--- src/rtl/kn_sub_pipe_if.sv ---
// Valid/ready stream bundle for kn_sub_pipe; out_ovf exists only when KN_SUB_OVF_EN is defined.
interface kn_sub_pipe_if #(
    parameter int WIDTH = 4
);
    logic             in_valid;
    logic             in_ready;
    logic [WIDTH-1:0] in_a;
    logic [WIDTH-1:0] in_b;
    logic             out_valid;
    logic             out_ready;
    logic [WIDTH-1:0] out_diff;
    logic             out_borrow;
`ifdef KN_SUB_OVF_EN
    logic             out_ovf;
`endif

    modport master (
        output in_valid, in_a, in_b, out_ready,
        input  in_ready, out_valid, out_diff, out_borrow
`ifdef KN_SUB_OVF_EN
        , input out_ovf
`endif
    );

    modport slave (
        input  in_valid, in_a, in_b, out_ready,
        output in_ready, out_valid, out_diff, out_borrow
`ifdef KN_SUB_OVF_EN
        , output out_ovf
`endif
    );
endinterface

--- src/rtl/kn_sub_pipe.sv ---
// Two-stage Kogge-Stone subtractor (a + ~b + 1) behind a valid/ready handshake.
// Define KN_SUB_OVF_EN to add the registered signed-overflow output out_ovf.
module kn_sub_pipe #(
    parameter int WIDTH = 4
) (
    input  logic          clk,
    input  logic          rst_n,
    kn_sub_pipe_if.slave  bus
);
    localparam int LEVELS = $clog2(WIDTH);
    localparam int MID    = (LEVELS + 1) / 2;

    logic             r_s1V;
    logic             r_s2V;
    logic [WIDTH-1:0] r_p;
    logic [WIDTH-1:0] r_G;
    logic [WIDTH-1:0] r_P;
    logic [WIDTH-1:0] r_diff;
    logic             r_borrow;

    logic             w_s1Adv;
    logic             w_s2Adv;
    logic [WIDTH-1:0] w_p;
    logic [WIDTH-1:0] w_G;
    logic [WIDTH-1:0] w_P;
    logic [WIDTH-1:0] w_G2;
    logic [WIDTH-1:0] w_P2;
    logic [WIDTH-1:0] w_carry;
    logic [WIDTH-1:0] w_diff;
    logic             w_borrow;

    assign w_s2Adv     = ~r_s2V | bus.out_ready;
    assign w_s1Adv     = ~r_s1V | w_s2Adv;
    assign bus.in_ready = w_s1Adv;

    // Lower half of the prefix tree; the constant carry-in of 1 is folded into bit 0.
    always_comb begin
        w_p    = bus.in_a ^ ~bus.in_b;
        w_G    = bus.in_a & ~bus.in_b;
        w_G[0] = w_G[0] | w_p[0];
        w_P    = w_p;
        for (int k = 0; k < MID; k++) begin
            for (int i = WIDTH - 1; i >= (1 << k); i--) begin
                w_G[i] = w_G[i] | (w_P[i] & w_G[i - (1 << k)]);
                w_P[i] = w_P[i] & w_P[i - (1 << k)];
            end
        end
    end

    always_comb begin
        w_G2 = r_G;
        w_P2 = r_P;
        for (int k = MID; k < LEVELS; k++) begin
            for (int i = WIDTH - 1; i >= (1 << k); i--) begin
                w_G2[i] = w_G2[i] | (w_P2[i] & w_G2[i - (1 << k)]);
                w_P2[i] = w_P2[i] & w_P2[i - (1 << k)];
            end
        end
        w_carry  = {w_G2[WIDTH-2:0], 1'b1};
        w_diff   = r_p ^ w_carry;
        w_borrow = ~w_G2[WIDTH-1];
    end

    always_ff @(posedge clk) begin
        if (!rst_n) begin
            r_s1V <= 1'b0;
            r_p   <= '0;
            r_G   <= '0;
            r_P   <= '0;
        end else if (w_s1Adv) begin
            r_s1V <= bus.in_valid;
            if (bus.in_valid) begin
                r_p <= w_p;
                r_G <= w_G;
                r_P <= w_P;
            end
        end
    end

    always_ff @(posedge clk) begin
        if (!rst_n) begin
            r_s2V    <= 1'b0;
            r_diff   <= '0;
            r_borrow <= 1'b0;
        end else if (w_s2Adv) begin
            r_s2V <= r_s1V;
            if (r_s1V) begin
                r_diff   <= w_diff;
                r_borrow <= w_borrow;
            end
        end
    end

    assign bus.out_valid  = r_s2V;
    assign bus.out_diff   = r_diff;
    assign bus.out_borrow = r_borrow;

`ifdef KN_SUB_OVF_EN
    // Operand sign bits ride along with stage 1 so overflow can be judged against the final diff.
    logic r_aMsb;
    logic r_bMsb;
    logic r_ovf;
    logic w_ovf;

    assign w_ovf = (r_aMsb != r_bMsb) & (w_diff[WIDTH-1] != r_aMsb);

    always_ff @(posedge clk) begin
        if (!rst_n) begin
            r_aMsb <= 1'b0;
            r_bMsb <= 1'b0;
        end else if (w_s1Adv && bus.in_valid) begin
            r_aMsb <= bus.in_a[WIDTH-1];
            r_bMsb <= bus.in_b[WIDTH-1];
        end
    end

    always_ff @(posedge clk) begin
        if (!rst_n) begin
            r_ovf <= 1'b0;
        end else if (w_s2Adv && r_s1V) begin
            r_ovf <= w_ovf;
        end
    end

    assign bus.out_ovf = r_ovf;
`endif
endmodule

--- src/flat_wrapper.sv ---
// flat-port wrapper written by rule: the top's interface ports become plain ports
module kn_sub_pipe_flat 
#(
    parameter int WIDTH = 4
)
  (clk, rst_n, bus_in_valid, bus_in_a, bus_in_b, bus_out_ready, bus_in_ready, bus_out_valid, bus_out_diff, bus_out_borrow);
  kn_sub_pipe_if #(.WIDTH(WIDTH)) bus_i ();
  input  logic clk;
  input  logic rst_n;
  input wire logic [$bits(bus_i.in_valid)-1:0] bus_in_valid;
  input wire logic [$bits(bus_i.in_a)-1:0] bus_in_a;
  input wire logic [$bits(bus_i.in_b)-1:0] bus_in_b;
  input wire logic [$bits(bus_i.out_ready)-1:0] bus_out_ready;
  output wire logic [$bits(bus_i.in_ready)-1:0] bus_in_ready;
  output wire logic [$bits(bus_i.out_valid)-1:0] bus_out_valid;
  output wire logic [$bits(bus_i.out_diff)-1:0] bus_out_diff;
  output wire logic [$bits(bus_i.out_borrow)-1:0] bus_out_borrow;
  assign bus_i.in_valid = bus_in_valid;
  assign bus_i.in_a = bus_in_a;
  assign bus_i.in_b = bus_in_b;
  assign bus_i.out_ready = bus_out_ready;
  assign bus_in_ready = bus_i.in_ready;
  assign bus_out_valid = bus_i.out_valid;
  assign bus_out_diff = bus_i.out_diff;
  assign bus_out_borrow = bus_i.out_borrow;
  kn_sub_pipe #(.WIDTH(WIDTH)) u_core (.clk(clk), .rst_n(rst_n), .bus(bus_i));
endmodule
--- config.mk ---
export PLATFORM = asap7
export DESIGN_NAME = kn_sub_pipe_flat
export DESIGN_NICKNAME = d
export VERILOG_FILES = /design/src/rtl/kn_sub_pipe_if.sv /design/src/rtl/kn_sub_pipe.sv /design/src/flat_wrapper.sv
export SDC_FILE = /design/constraint.sdc
export NUM_CORES = 1
export LEC_CHECK = 0
export BUFFER_PORTS_ARGS = -buffer_cell BUFx4_ASAP7_75t_R
export CAP_MARGIN = 10
export CORE_MARGIN = 0.75
export CORE_UTILIZATION = 33
export CORNER = TC
export CTS_BUF_LIST = BUFx16f_ASAP7_75t_R
export DETAILED_ROUTE_END_ITERATION = 6
export PLACE_DENSITY = 0.62
export SYNTH_ARGS = -nofsm -noshare
export SYNTH_HDL_FRONTEND = slang
export SYNTH_SLANG_ARGS = --single-unit
export TNS_END_PERCENT = 1
--- constraint.sdc ---
# times in ps, capacitances in fF
create_clock -name clk -period 179 [get_ports clk]
set_clock_uncertainty 5 [all_clocks]
set_input_delay 17.9 -clock clk [delete_from_list [all_inputs] [get_ports clk]]
set_output_delay 17.9 -clock clk [all_outputs]
set_load 3 [all_outputs]
==> metrics.md, run 1 <==
| Metric | Value |
|---|---|
| CTS Sinks | `17` |
| Fin cells | `162` |
| Int Power | `277.4 uW` |
| MaxCap Viol Count | `0` |
| Nets | `131` |
| Comb pwr share | `0.172` |
| Least-Margin Pin Slew | `38.80 ps` |
| Sw Share | `0.2118` |
| Vias/cell | `5.056` |
| DR WL/cell | `1.235 um` |
| Total Power | `351.9 uW` |
| GRT Resource Usage Total | `0.04710` |
| Psw | `74.53 uW` |
| Largest cells by area after synthesis | `DFFHQNx1 41%, OA21x2 10%, OA211x2 8.7%, NAND2x1 6.5%, NOR2x1 6.5%` |
| DRT iter0 DRCs | `20` |
| FMAX | `5040 MHz` |
| Synth unique cells | `17` |
| Required time of the critical path | `156 ps` |
| Clk root buf | `BUFx16f` |
| Number of CTS-inserted buffers | `3` |
| HP Class | `in2reg` |
| Gpl congestion | `0.4841` |
| # rows | `22` |
| Starting Density | `0.3368` |
| CTS tree | `done` |
| Syn_nets | `104` |
| Io pins | `19` |
| Ys flop type | `DFFHQNx1` |
| Pre-Repair DR Iteration Count | `3` |
| Setup crit start | `u_core.bus.out_valid$_SDFFE_PN0P_` |
| Post-route setup slack | `-19.40 ps` |
| Synth Cell Area | `12.10 um2` |
| CP arrival | `176 ps` |
| CP max FO | `5` |
| Most common cell in the netlist | `DFFHQNx1` |
| Register Area | `4.957 um2` |
| Hold Fails Final Rpt | `0` |
| Failing checks | `negative setup slack` |
| Worst-path clk slew | `9 ps` |
| Vias in the first global route | `797` |
| Chip width | `7.555 um` |
| Setup violations, final | `16` |
| Die Ht | `7.555 um` |
| RSZ-0062 raised after global routing | `true` |
| Fillers | `184` |
| DRC Markers | `0` |
| Status | `finished with violations` |
| Cells after Synth | `92` |
| Sequential share of power | `0.367` |
| Core area | `35.93 um2` |
| ANT nets after route | `0` |
| Seq/Total Area, Yosys | `0.4096` |
| First-pass GRT wire length | `339 um` |
| Gr ovfl total | `0` |
| DIE AREA | `57.08 um2` |
| Placed cell count | `156` |
| Synth top cells by count | `17 x DFFHQNx1, 12 x INVx1, 12 x OA21x2` |
| Largest net degree at the start of global routing | `18` |
| VDD IR max | `4.921 mV` |
| M3 Wirelength | `95 um` |
| CP startpoint kind | `flop` |
| WL final | `200 um` |
| Average size of a mapped cell | `0.1315 um2` |
| Fin crit period | `198.4 ps` |
| N_diodes | `0` |
| Ys async rst share | `0` |
| Crit. End Element | `output port` |
| DR WL M4 | `12 um` |
| Cell accounting for the most synthesized area | `DFFHQNx1` |
| M2 WL | `85 um` |
| Share of cells above drive strength 1 | `0.5254` |
| H-tree Lvls | `1` |
| Pwr per Cell Area | `20880 nW/um2` |
| HPWL after DPL | `153.2 um` |
| Slew Viols, Final | `0` |
| Rel. slew slack | `0.8787` |
| Number of port buffers | `18` |
| Clk pwr share | `0.460` |
| Via Count | `819` |
| Tcrit/Tclk final | `1.108` |
| # hold bufs at CTS | `0` |
| Ys Warns | `1` |
| Longest Clk Path Bufs | `2` |
| Synth Register Bits | `17` |
| Crit path kind | `reg2out` |
| Clk Latency, worst-skew pair | `36 ps` |
| Area of the multi-input gates | `6.386 um2` |
| FF-to-FF Start | `u_core.bus.out_valid$_SDFFE_PN0P_` |
| Min-delay src | `bus_in_valid` |
| Synth-to-Final Area Change | `39.28%` |
| Static Leak | `15.55 nW` |
| Share of Yosys cell area claimed by the top area cell type | `0.4096` |
[cells by family (layout without fill, tap and decap cells)]
group / count (synthesis) / after routing / share of synthesized area
simple gates: 29 / 29 / 0.2145
compound gates: 23 / 23 / 0.2060
flops: 17 / 17 / 0.4096
buf+inv: 16 / 42 / 0.07952
xor+xnor: 6 / 6 / 0.07952
fa+ha+maj: 1 / 1 / 0.01084
[power by group through the flow]
stage	Sequential [mW]	Clock (mW)	Combinational (mW)
CTS	0.129	0.163	0.0605
global route	0.130	0.166	0.0640
global placement	0.132	0	0.0581
detailed placement	0.132	0	0.0587
floorplan	0.131	0	0.0406
finish	0.129	0.162	0.0607
[timing repair]
item	4_1_cts	5_1_grt
endpoints found under the setup margin	16	16
pin swaps	8	1
setup buffers	1	1
resized for setup	3	2
[cell type report]
cell class                      instances  area share
Clock buffer                            3     0.05709
Clock inverter                          1    0.002595
Inverter                               12     0.03114
Multi-Input combinational cell         59      0.3789
Sequential cell                        17      0.2941
Tap cell                               44     0.07612
Timing Repair Buffer                   26      0.1600
[layout by cell type, fill, tap and decap left out]
cell / n
NAND2x2: 1
INVx1: 13
DFFHQNx1: 17
AO22x1: 1
OR2x2: 1
OR3x1: 1
BUFx6f: 3
BUFx4: 17
BUFx16f: 3
MAJx2: 1
NOR2x2: 1
NOR2x1: 8
XNOR2x2: 3
XOR2x2: 3
AO21x1: 1
NAND2x1: 8
OR2x6: 1
BUFx3: 6
OA21x2: 12
AND2x4: 1
AND3x1: 7
OA211x2: 9
[metal layers]
metal | global-route usage | part of all wire
M5 | 0.03014 | 0.040
M2 | 0.09850 | 0.43
M3 | 0.08963 | 0.48
M6 | 0 | 0
M4 | 0.01242 | 0.060
M7 | 0 | 0
[worst max-delay path, cell delays in order (launching register included)]
cell      delay (ps)
DFFHQNx1          52
OR3x1             38
BUFx3             28
BUFx6f            20
[state kept, by name, summed over array words and instances (netlist names)]
name / flops
u_core.r_P: 3
u_core.bus.out_valid: 1
u_core.bus.out_borrow: 1
u_core.r_p: 3
u_core.r_G: 4
u_core.r_s1V: 1
u_core.bus.out_diff: 4
[final timing paths]
path / to / slack [ps] / depth (start not counted)
worst max register to register: u_core.r_G[0]$_SDFFE_PN0P_ / -13 / 5
worst max-delay path: bus_in_ready / -19 / 3
worst min register to register: u_core.bus.out_diff[0]$_SDFFE_PN0P_ / 70 / 1
worst min-delay path: u_core.r_s1V$_SDFFE_PN0P_ / 16 / 2
[per-stage QoR]
step	cell area, um2	setup WS (ps)	setup TNS, ps	utilization	hold WS [ps]
2_1_floorplan	12.22	-28.53	-313.1	-	23.77
3_3_place_gp	15.43	-18.89	-217.3	0.4294	52.58
3_5_place_dp	15.43	-19.68	-239.9	0.4294	52.67
4_1_cts	16.68	-19.05	-124.0	0.4643	14.50
5_1_grt	16.85	-24.01	-205.9	0.4692	15.60
6_report	16.85	-19.40	-126.6	0.4692	15.96
No activity file was read; power rests on OpenSTA's default activity.
==> run 2, diff against run 1 <==
Settings changed: PLACE_DENSITY 0.62 to 0.63.
==> run 2 against run 1 <==
Compared with the run above:
- final cell count increased by 1.2%
- critical path depth grew 1
- wire length shrank 1.0%
- critical path type unchanged
- register-to-register slack got worse by 11 ps
- clock-buffer cell count unchanged
- via count is 0.24% higher
- sequential power is essentially flat
- largest power group unchanged
- the run still ends with negative setup slack unresolved
==> metrics.md, run 2 (synthesized netlist as in run 1, its figures left out) <==
| Metric | Value |
|---|---|
| Register Area | `4.957 um2 (unchanged)` |
| Fin util | `0.4773 (was 0.4692)` |
| Setup violations, final | `17 (was 16)` |
| Gpl congestion | `0.4820 (was 0.4841)` |
| DR WL/cell | `1.207 um (was 1.235 um)` |
| Longest Clk Path Bufs | `2 (unchanged)` |
| Die Ht | `7.555 um (unchanged)` |
| Setup_tns | `-219.0 ps (was -126.6 ps)` |
| HP Class | `in2reg (unchanged)` |
| Post-route setup slack | `-28.21 ps (was -19.40 ps)` |
| Placed cell count | `156 (unchanged)` |
| VDD IR max | `5.856 mV (was 4.921 mV)` |
| Sequential share of power | `0.367 (about the same)` |
| Pwr per Cell Area | `20530 nW/um2 (was 20880 nW/um2)` |
| Core area | `35.93 um2 (unchanged)` |
| Fin cells | `164 (was 162)` |
| Synth-to-Final Area Change | `41.69% (was 39.28%)` |
| Int Power | `278.0 uW (was 277.4 uW)` |
| Tcrit/Tclk final | `1.158 (was 1.108)` |
| Fillers | `178 (was 184)` |
| Hold WS | `16.24 ps (was 15.96 ps)` |
| Vias/cell | `5.006 (was 5.056)` |
| First-pass GRT wire length | `339 um (unchanged)` |
| # rows | `22 (unchanged)` |
| Nets | `133 (was 131)` |
| Starting Density | `0.3368 (unchanged)` |
| WL final | `198 um (was 200 um)` |
| CP arrival | `184 ps (was 176 ps)` |
| Share of cells above drive strength 1 | `0.5333 (was 0.5254)` |
| RSZ-0062 raised after global routing | `true (unchanged)` |
| Required time of the critical path | `156 ps (about the same)` |
| ANT nets after route | `0 (unchanged)` |
| Area of the multi-input gates | `6.386 um2 (unchanged)` |
| Status | `finished with violations (unchanged)` |
| M3 GRT Util | `0.08512 (was 0.08963)` |
| GR Util M4 | `0.01242 (unchanged)` |
| Sw Share | `0.2103 (was 0.2118)` |
| GRT Max-Usage Layer | `M2 (unchanged)` |
| Vias in the first global route | `806 (was 797)` |
| Clk Latency, worst-skew pair | `36 ps (about the same)` |
| Grt M2 use | `0.1043 (was 0.09850)` |
| Psw | `74.03 uW (was 74.53 uW)` |
| H-tree Lvls | `1 (unchanged)` |
| Crit. End Element | `output port (unchanged)` |
| DRT iter0 DRCs | `9 (was 20)` |
| Clk pwr share | `0.459 (was 0.460)` |
| Gr ovfl total | `0 (unchanged)` |
| Io pins | `19 (unchanged)` |
| CTS tree | `done (unchanged)` |
| Fin crit period | `207.2 ps (was 198.4 ps)` |
| Least-Margin Pin Slew | `39.06 ps (was 38.80 ps)` |
| FMAX | `4826 MHz (was 5040 MHz)` |
| Number of CTS-inserted buffers | `3 (unchanged)` |
| CTS Sinks | `17 (unchanged)` |
| Failing checks | `negative setup slack (unchanged)` |
| Via Count | `821 (was 819)` |
| Crit path kind | `reg2out (unchanged)` |
| Static Leak | `16.26 nW (was 15.55 nW)` |
| Chip width | `7.555 um (unchanged)` |
| N_diodes | `0 (unchanged)` |
| Total Power | `352.0 uW (was 351.9 uW)` |
| GRT Resource Usage Total | `0.04858 (was 0.04710)` |
| Worst-path clk slew | `9 ps (about the same)` |
| Pre-Repair DR Iteration Count | `2 (was 3)` |
| Rel. slew slack | `0.8779 (was 0.8787)` |
| Largest net degree at the start of global routing | `18 (unchanged)` |
| CP startpoint kind | `flop (unchanged)` |
| DIE AREA | `57.08 um2 (unchanged)` |
| Comb pwr share | `0.174 (was 0.172)` |
| Commonest non-fill, non-tap cells in the layout | `17 x BUFx4, 17 x DFFHQNx1, 13 x INVx1, 12 x OA21x2, 9 x OA211x2 (unchanged)` |
| MaxCap Viol Count | `0 (unchanged)` |
| DRC Markers | `0 (unchanged)` |
| CP max FO | `2 (was 5)` |
| Clk root buf | `BUFx16f (unchanged)` |
| Hold Fails Final Rpt | `0 (unchanged)` |
| Slew Viols, Final | `0 (unchanged)` |
| Number of port buffers | `18 (unchanged)` |
| HPWL after DPL | `147.1 um (was 153.2 um)` |
## run 2: cell count changes in the layout (fill, tap and decap cells not counted)
cell    delta
BUFx6f     +2
## run 2: power groups by stage
stage | registers [mW] | logic (mW) | clock network [mW]
CTS | 0.129 | 0.0617 | 0.164
finish | 0.129 | 0.0614 | 0.161
detailed placement | 0.132 | 0.0586 | 0
global placement | 0.132 | 0.0581 | 0
floorplan | 0.131 | 0.0406 | 0
global route | 0.130 | 0.0646 | 0.168
## run 2: area by class of cell
type                            count  share of cell area
Clock inverter                      1            0.002551
Inverter                           12             0.03061
Sequential cell                    17              0.2891
Clock buffer                        3             0.05612
Tap cell                           44             0.07483
Multi-Input combinational cell     59              0.3724
Timing Repair Buffer               28              0.1743
## run 2: through the flow
stage / setup WS [ps] / cell area (um2)
floorplan: -28.53 / 12.22
global placement: -17.94 / 15.54
detailed placement: -20.71 / 15.54
CTS: -27.26 / 17.15
global route: -33.86 / 17.15
finish: -28.21 / 17.15
## run 2: critical path, stage by stage, from the launching register on
cell      delay, ps
DFFHQNx1         53
OR3x1            38
BUFx3            23
BUFx6f           17
BUFx6f           17
## run 2: repair_timing
item,in CTS,in global routing
setup buffers,4,0
pin swaps,6,2
endpoints found under the hold margin,0,0
hold buffers,0,0
setup endpoints to repair,17,17
gates resized for setup,5,0
cloned,0,0
## run 2: worst paths after layout
check / from / endpoint / slack (ps) / cells past startpoint
hold / removal: bus_in_valid / u_core.r_s1V$_SDFFE_PN0P_ / 16 / 2
hold reg to reg: u_core.r_P[0]$_SDFFE_PN0P_ / u_core.bus.out_diff[0]$_SDFFE_PN0P_ / 69 / 1
setup / recovery: u_core.bus.out_valid$_SDFFE_PN0P_ / bus_in_ready / -28 / 4
setup reg to reg: u_core.bus.out_valid$_SDFFE_PN0P_ / u_core.r_p[1]$_SDFFE_PN0P_ / -24 / 6
## run 2: layer usage
layer	vias to the layer above	wire, um
M1	357	-
M2	423	89
M3	32	87
M4	9	9
M5	0	11
M6	0	0
M7	-	0
==> run 3, diff against run 2 <==
Settings changed: REMOVE_ABC_BUFFERS from default to 1.
==> run 3 against run 2 <==
Compared with the run above:
- sequential share of layout area is 0.42 points higher
- fmax is 5.7% higher
- combinational power is 1% lower
- utilization is 0.69 points lower
- register-to-register slack better by 12 ps
- final area is 1.4% lower
- die area stayed put
- wire length is 6.1% lower
- clock-buffer cell count stayed put
- the run still ends with negative setup slack unresolved
- global-route usage is 0.30 points lower
- final cell count is 0.61% lower
- setup slack better by 11 ps
==> metrics.md, run 3 (synthesized netlist as in run 1, its figures left out) <==
| Metric | Value |
|---|---|
| Fillers | `190 (was 178)` |
| Longest Clk Path Bufs | `2 (unchanged)` |
| HP Class | `in2reg (unchanged)` |
| Least-Margin Pin Slew | `36.63 ps (was 39.06 ps)` |
| Via Count | `812 (was 821)` |
| VDD IR max | `6.714 mV (was 5.856 mV)` |
| Hold WS | `16.42 ps (was 16.24 ps)` |
| GRT Resource Usage Total | `0.04556 (was 0.04858)` |
| Crit path kind | `reg2out (unchanged)` |
| Crit. End Element | `output port (unchanged)` |
| DRC Markers | `0 (unchanged)` |
| DR WL M4 | `8 um (was 9 um)` |
| Pwr per Cell Area | `20880 nW/um2 (was 20530 nW/um2)` |
| CP max FO | `5 (was 2)` |
| Worst-path clk slew | `9 ps (about the same)` |
| Nets | `132 (was 133)` |
| M2 WL | `83 um (was 89 um)` |
| Share of cells above drive strength 1 | `0.5378 (was 0.5333)` |
| Gpl congestion | `0.4792 (was 0.4820)` |
| Setup violations, final | `11 (was 17)` |
| Number of port buffers | `18 (unchanged)` |
| Clk root buf | `BUFx16f (unchanged)` |
| # rows | `22 (unchanged)` |
| Fin cells | `163 (was 164)` |
| Commonest non-fill, non-tap cells in the layout | `17 x BUFx4, 17 x DFFHQNx1, 12 x INVx1, 12 x OA21x2, 9 x OA211x2 (was 17 x BUFx4, 17 x DFFHQNx1, 13 x INVx1, 12 x OA21x2, 9 x OA211x2)` |
| Starting Density | `0.3368 (unchanged)` |
| Post-route setup slack | `-17.02 ps (was -28.21 ps)` |
| H-tree Lvls | `1 (unchanged)` |
| FMAX | `5102 MHz (was 4826 MHz)` |
| Fin crit period | `196.0 ps (was 207.2 ps)` |
| CP startpoint kind | `flop (unchanged)` |
| Status | `finished with violations (unchanged)` |
| Vias in the first global route | `804 (was 806)` |
| HPWL after DPL | `142.4 um (was 147.1 um)` |
| Largest net degree at the start of global routing | `18 (unchanged)` |
| M3 Wirelength | `82 um (was 87 um)` |
| # hold bufs at CTS | `0 (unchanged)` |
| Number of CTS-inserted buffers | `3 (unchanged)` |
| Tcrit/Tclk final | `1.095 (was 1.158)` |
| N_diodes | `0 (unchanged)` |
| Slew Viols, Final | `0 (unchanged)` |
| Required time of the critical path | `156 ps (about the same)` |
| First-pass GRT wire length | `323 um (was 339 um)` |
| Rel. slew slack | `0.8855 (was 0.8779)` |
| CTS tree | `done (unchanged)` |
| Gr ovfl total | `0 (unchanged)` |
| Setup_tns | `-99.62 ps (was -219.0 ps)` |
| RSZ-0062 raised after global routing | `true (unchanged)` |
| DRT iter0 DRCs | `19 (was 9)` |
| Register Area | `4.957 um2 (unchanged)` |
| Chip width | `7.555 um (unchanged)` |
| WL final | `186 um (was 198 um)` |
| Die Ht | `7.555 um (unchanged)` |
| Pre-Repair DR Iteration Count | `2 (unchanged)` |
| CP arrival | `173 ps (was 184 ps)` |
| CP max stage delay | `52 ps (was 53 ps)` |
| Area of the multi-input gates | `6.386 um2 (unchanged)` |
| DIE AREA | `57.08 um2 (unchanged)` |
| ANT nets after route | `0 (unchanged)` |
| Worst-path cell chain | `OR3x1 -> BUFx3 -> BUFx6f (was OR3x1 -> BUFx3 -> BUFx6f -> BUFx6f)` |
| Io pins | `19 (unchanged)` |
| Fin util | `0.4704 (was 0.4773)` |
| MaxCap Viol Count | `0 (unchanged)` |
| Failing checks | `negative setup slack (unchanged)` |
| Vias/cell | `4.982 (was 5.006)` |
| DR WL/cell | `1.141 um (was 1.207 um)` |
| Static Leak | `15.58 nW (was 16.26 nW)` |
| CTS Sinks | `17 (unchanged)` |
| Core area | `35.93 um2 (unchanged)` |
| Uppermost layer routed | `M5 (unchanged)` |
| Total Power | `352.9 uW (was 352.0 uW)` |
| Placed cell count | `158 (was 156)` |
| Synth-to-Final Area Change | `39.64% (was 41.69%)` |
| Hold Fails Final Rpt | `0 (unchanged)` |
| Clk Latency, worst-skew pair | `36 ps (about the same)` |
| Crit-path slowest cell | `DFFHQNx1 (unchanged)` |
run 3: layout make-up:
class | count | area share
inverter | 12 | 0.03106
sequential | 17 | 0.2934
tap | 44 | 0.07593
timing repair buffer | 27 | 0.1613
clock buffer | 3 | 0.05695
clock inverter | 1 | 0.003451
multi-input combinational | 59 | 0.3779
run 3: report_power, final:
group	switching, mW	internal (mW)
Combinational	0.0238	0.0369
Sequential	0.00554	0.124
Clock	0.0458	0.117
Total	0.0752	0.278
run 3: worst paths after layout:
path / from / endpoint / slack [ps] / cells after the start
max reg2reg: u_core.r_s1V$_SDFFE_PN0P_ / u_core.r_G[2]$_SDFFE_PN0P_ / -11 / 4
min: bus_in_valid / u_core.r_s1V$_SDFFE_PN0P_ / 16 / 2
max: u_core.r_s1V$_SDFFE_PN0P_ / bus_in_ready / -17 / 3
min reg2reg: u_core.r_P[0]$_SDFFE_PN0P_ / u_core.bus.out_diff[0]$_SDFFE_PN0P_ / 68 / 1
run 3: what timing repair did:
item / 4_1_cts / 5_1_grt
resized for setup: 2 / 3
setup buffers: 1 / 0
pin swaps: 2 / 2
setup endpoints to repair: 15 / 16
run 3: worst max-delay path: cells and delay by family, from the launching register on:
family                 cells  cell delay (ps)
flip-flops                 1               52
AND/OR/NAND/NOR            1               37
buffers and inverters      2               48
run 3: routing by layer:
metal  vias up  track usage
M1         355            -
M2         414      0.09459
M3          33      0.08399
M4          10      0.01096
M5           0      0.03478
M6           0            0
M7           -            0
run 3: per-stage QoR:
stage	worst slack [ps]	instance area [um2]
after floorplan	-48.41	11.66
after global placement	-10.54	15.54
after detailed placement	-14.40	15.54
after CTS	-17.04	16.75
after global routing	-21.64	16.90
final	-17.02	16.90
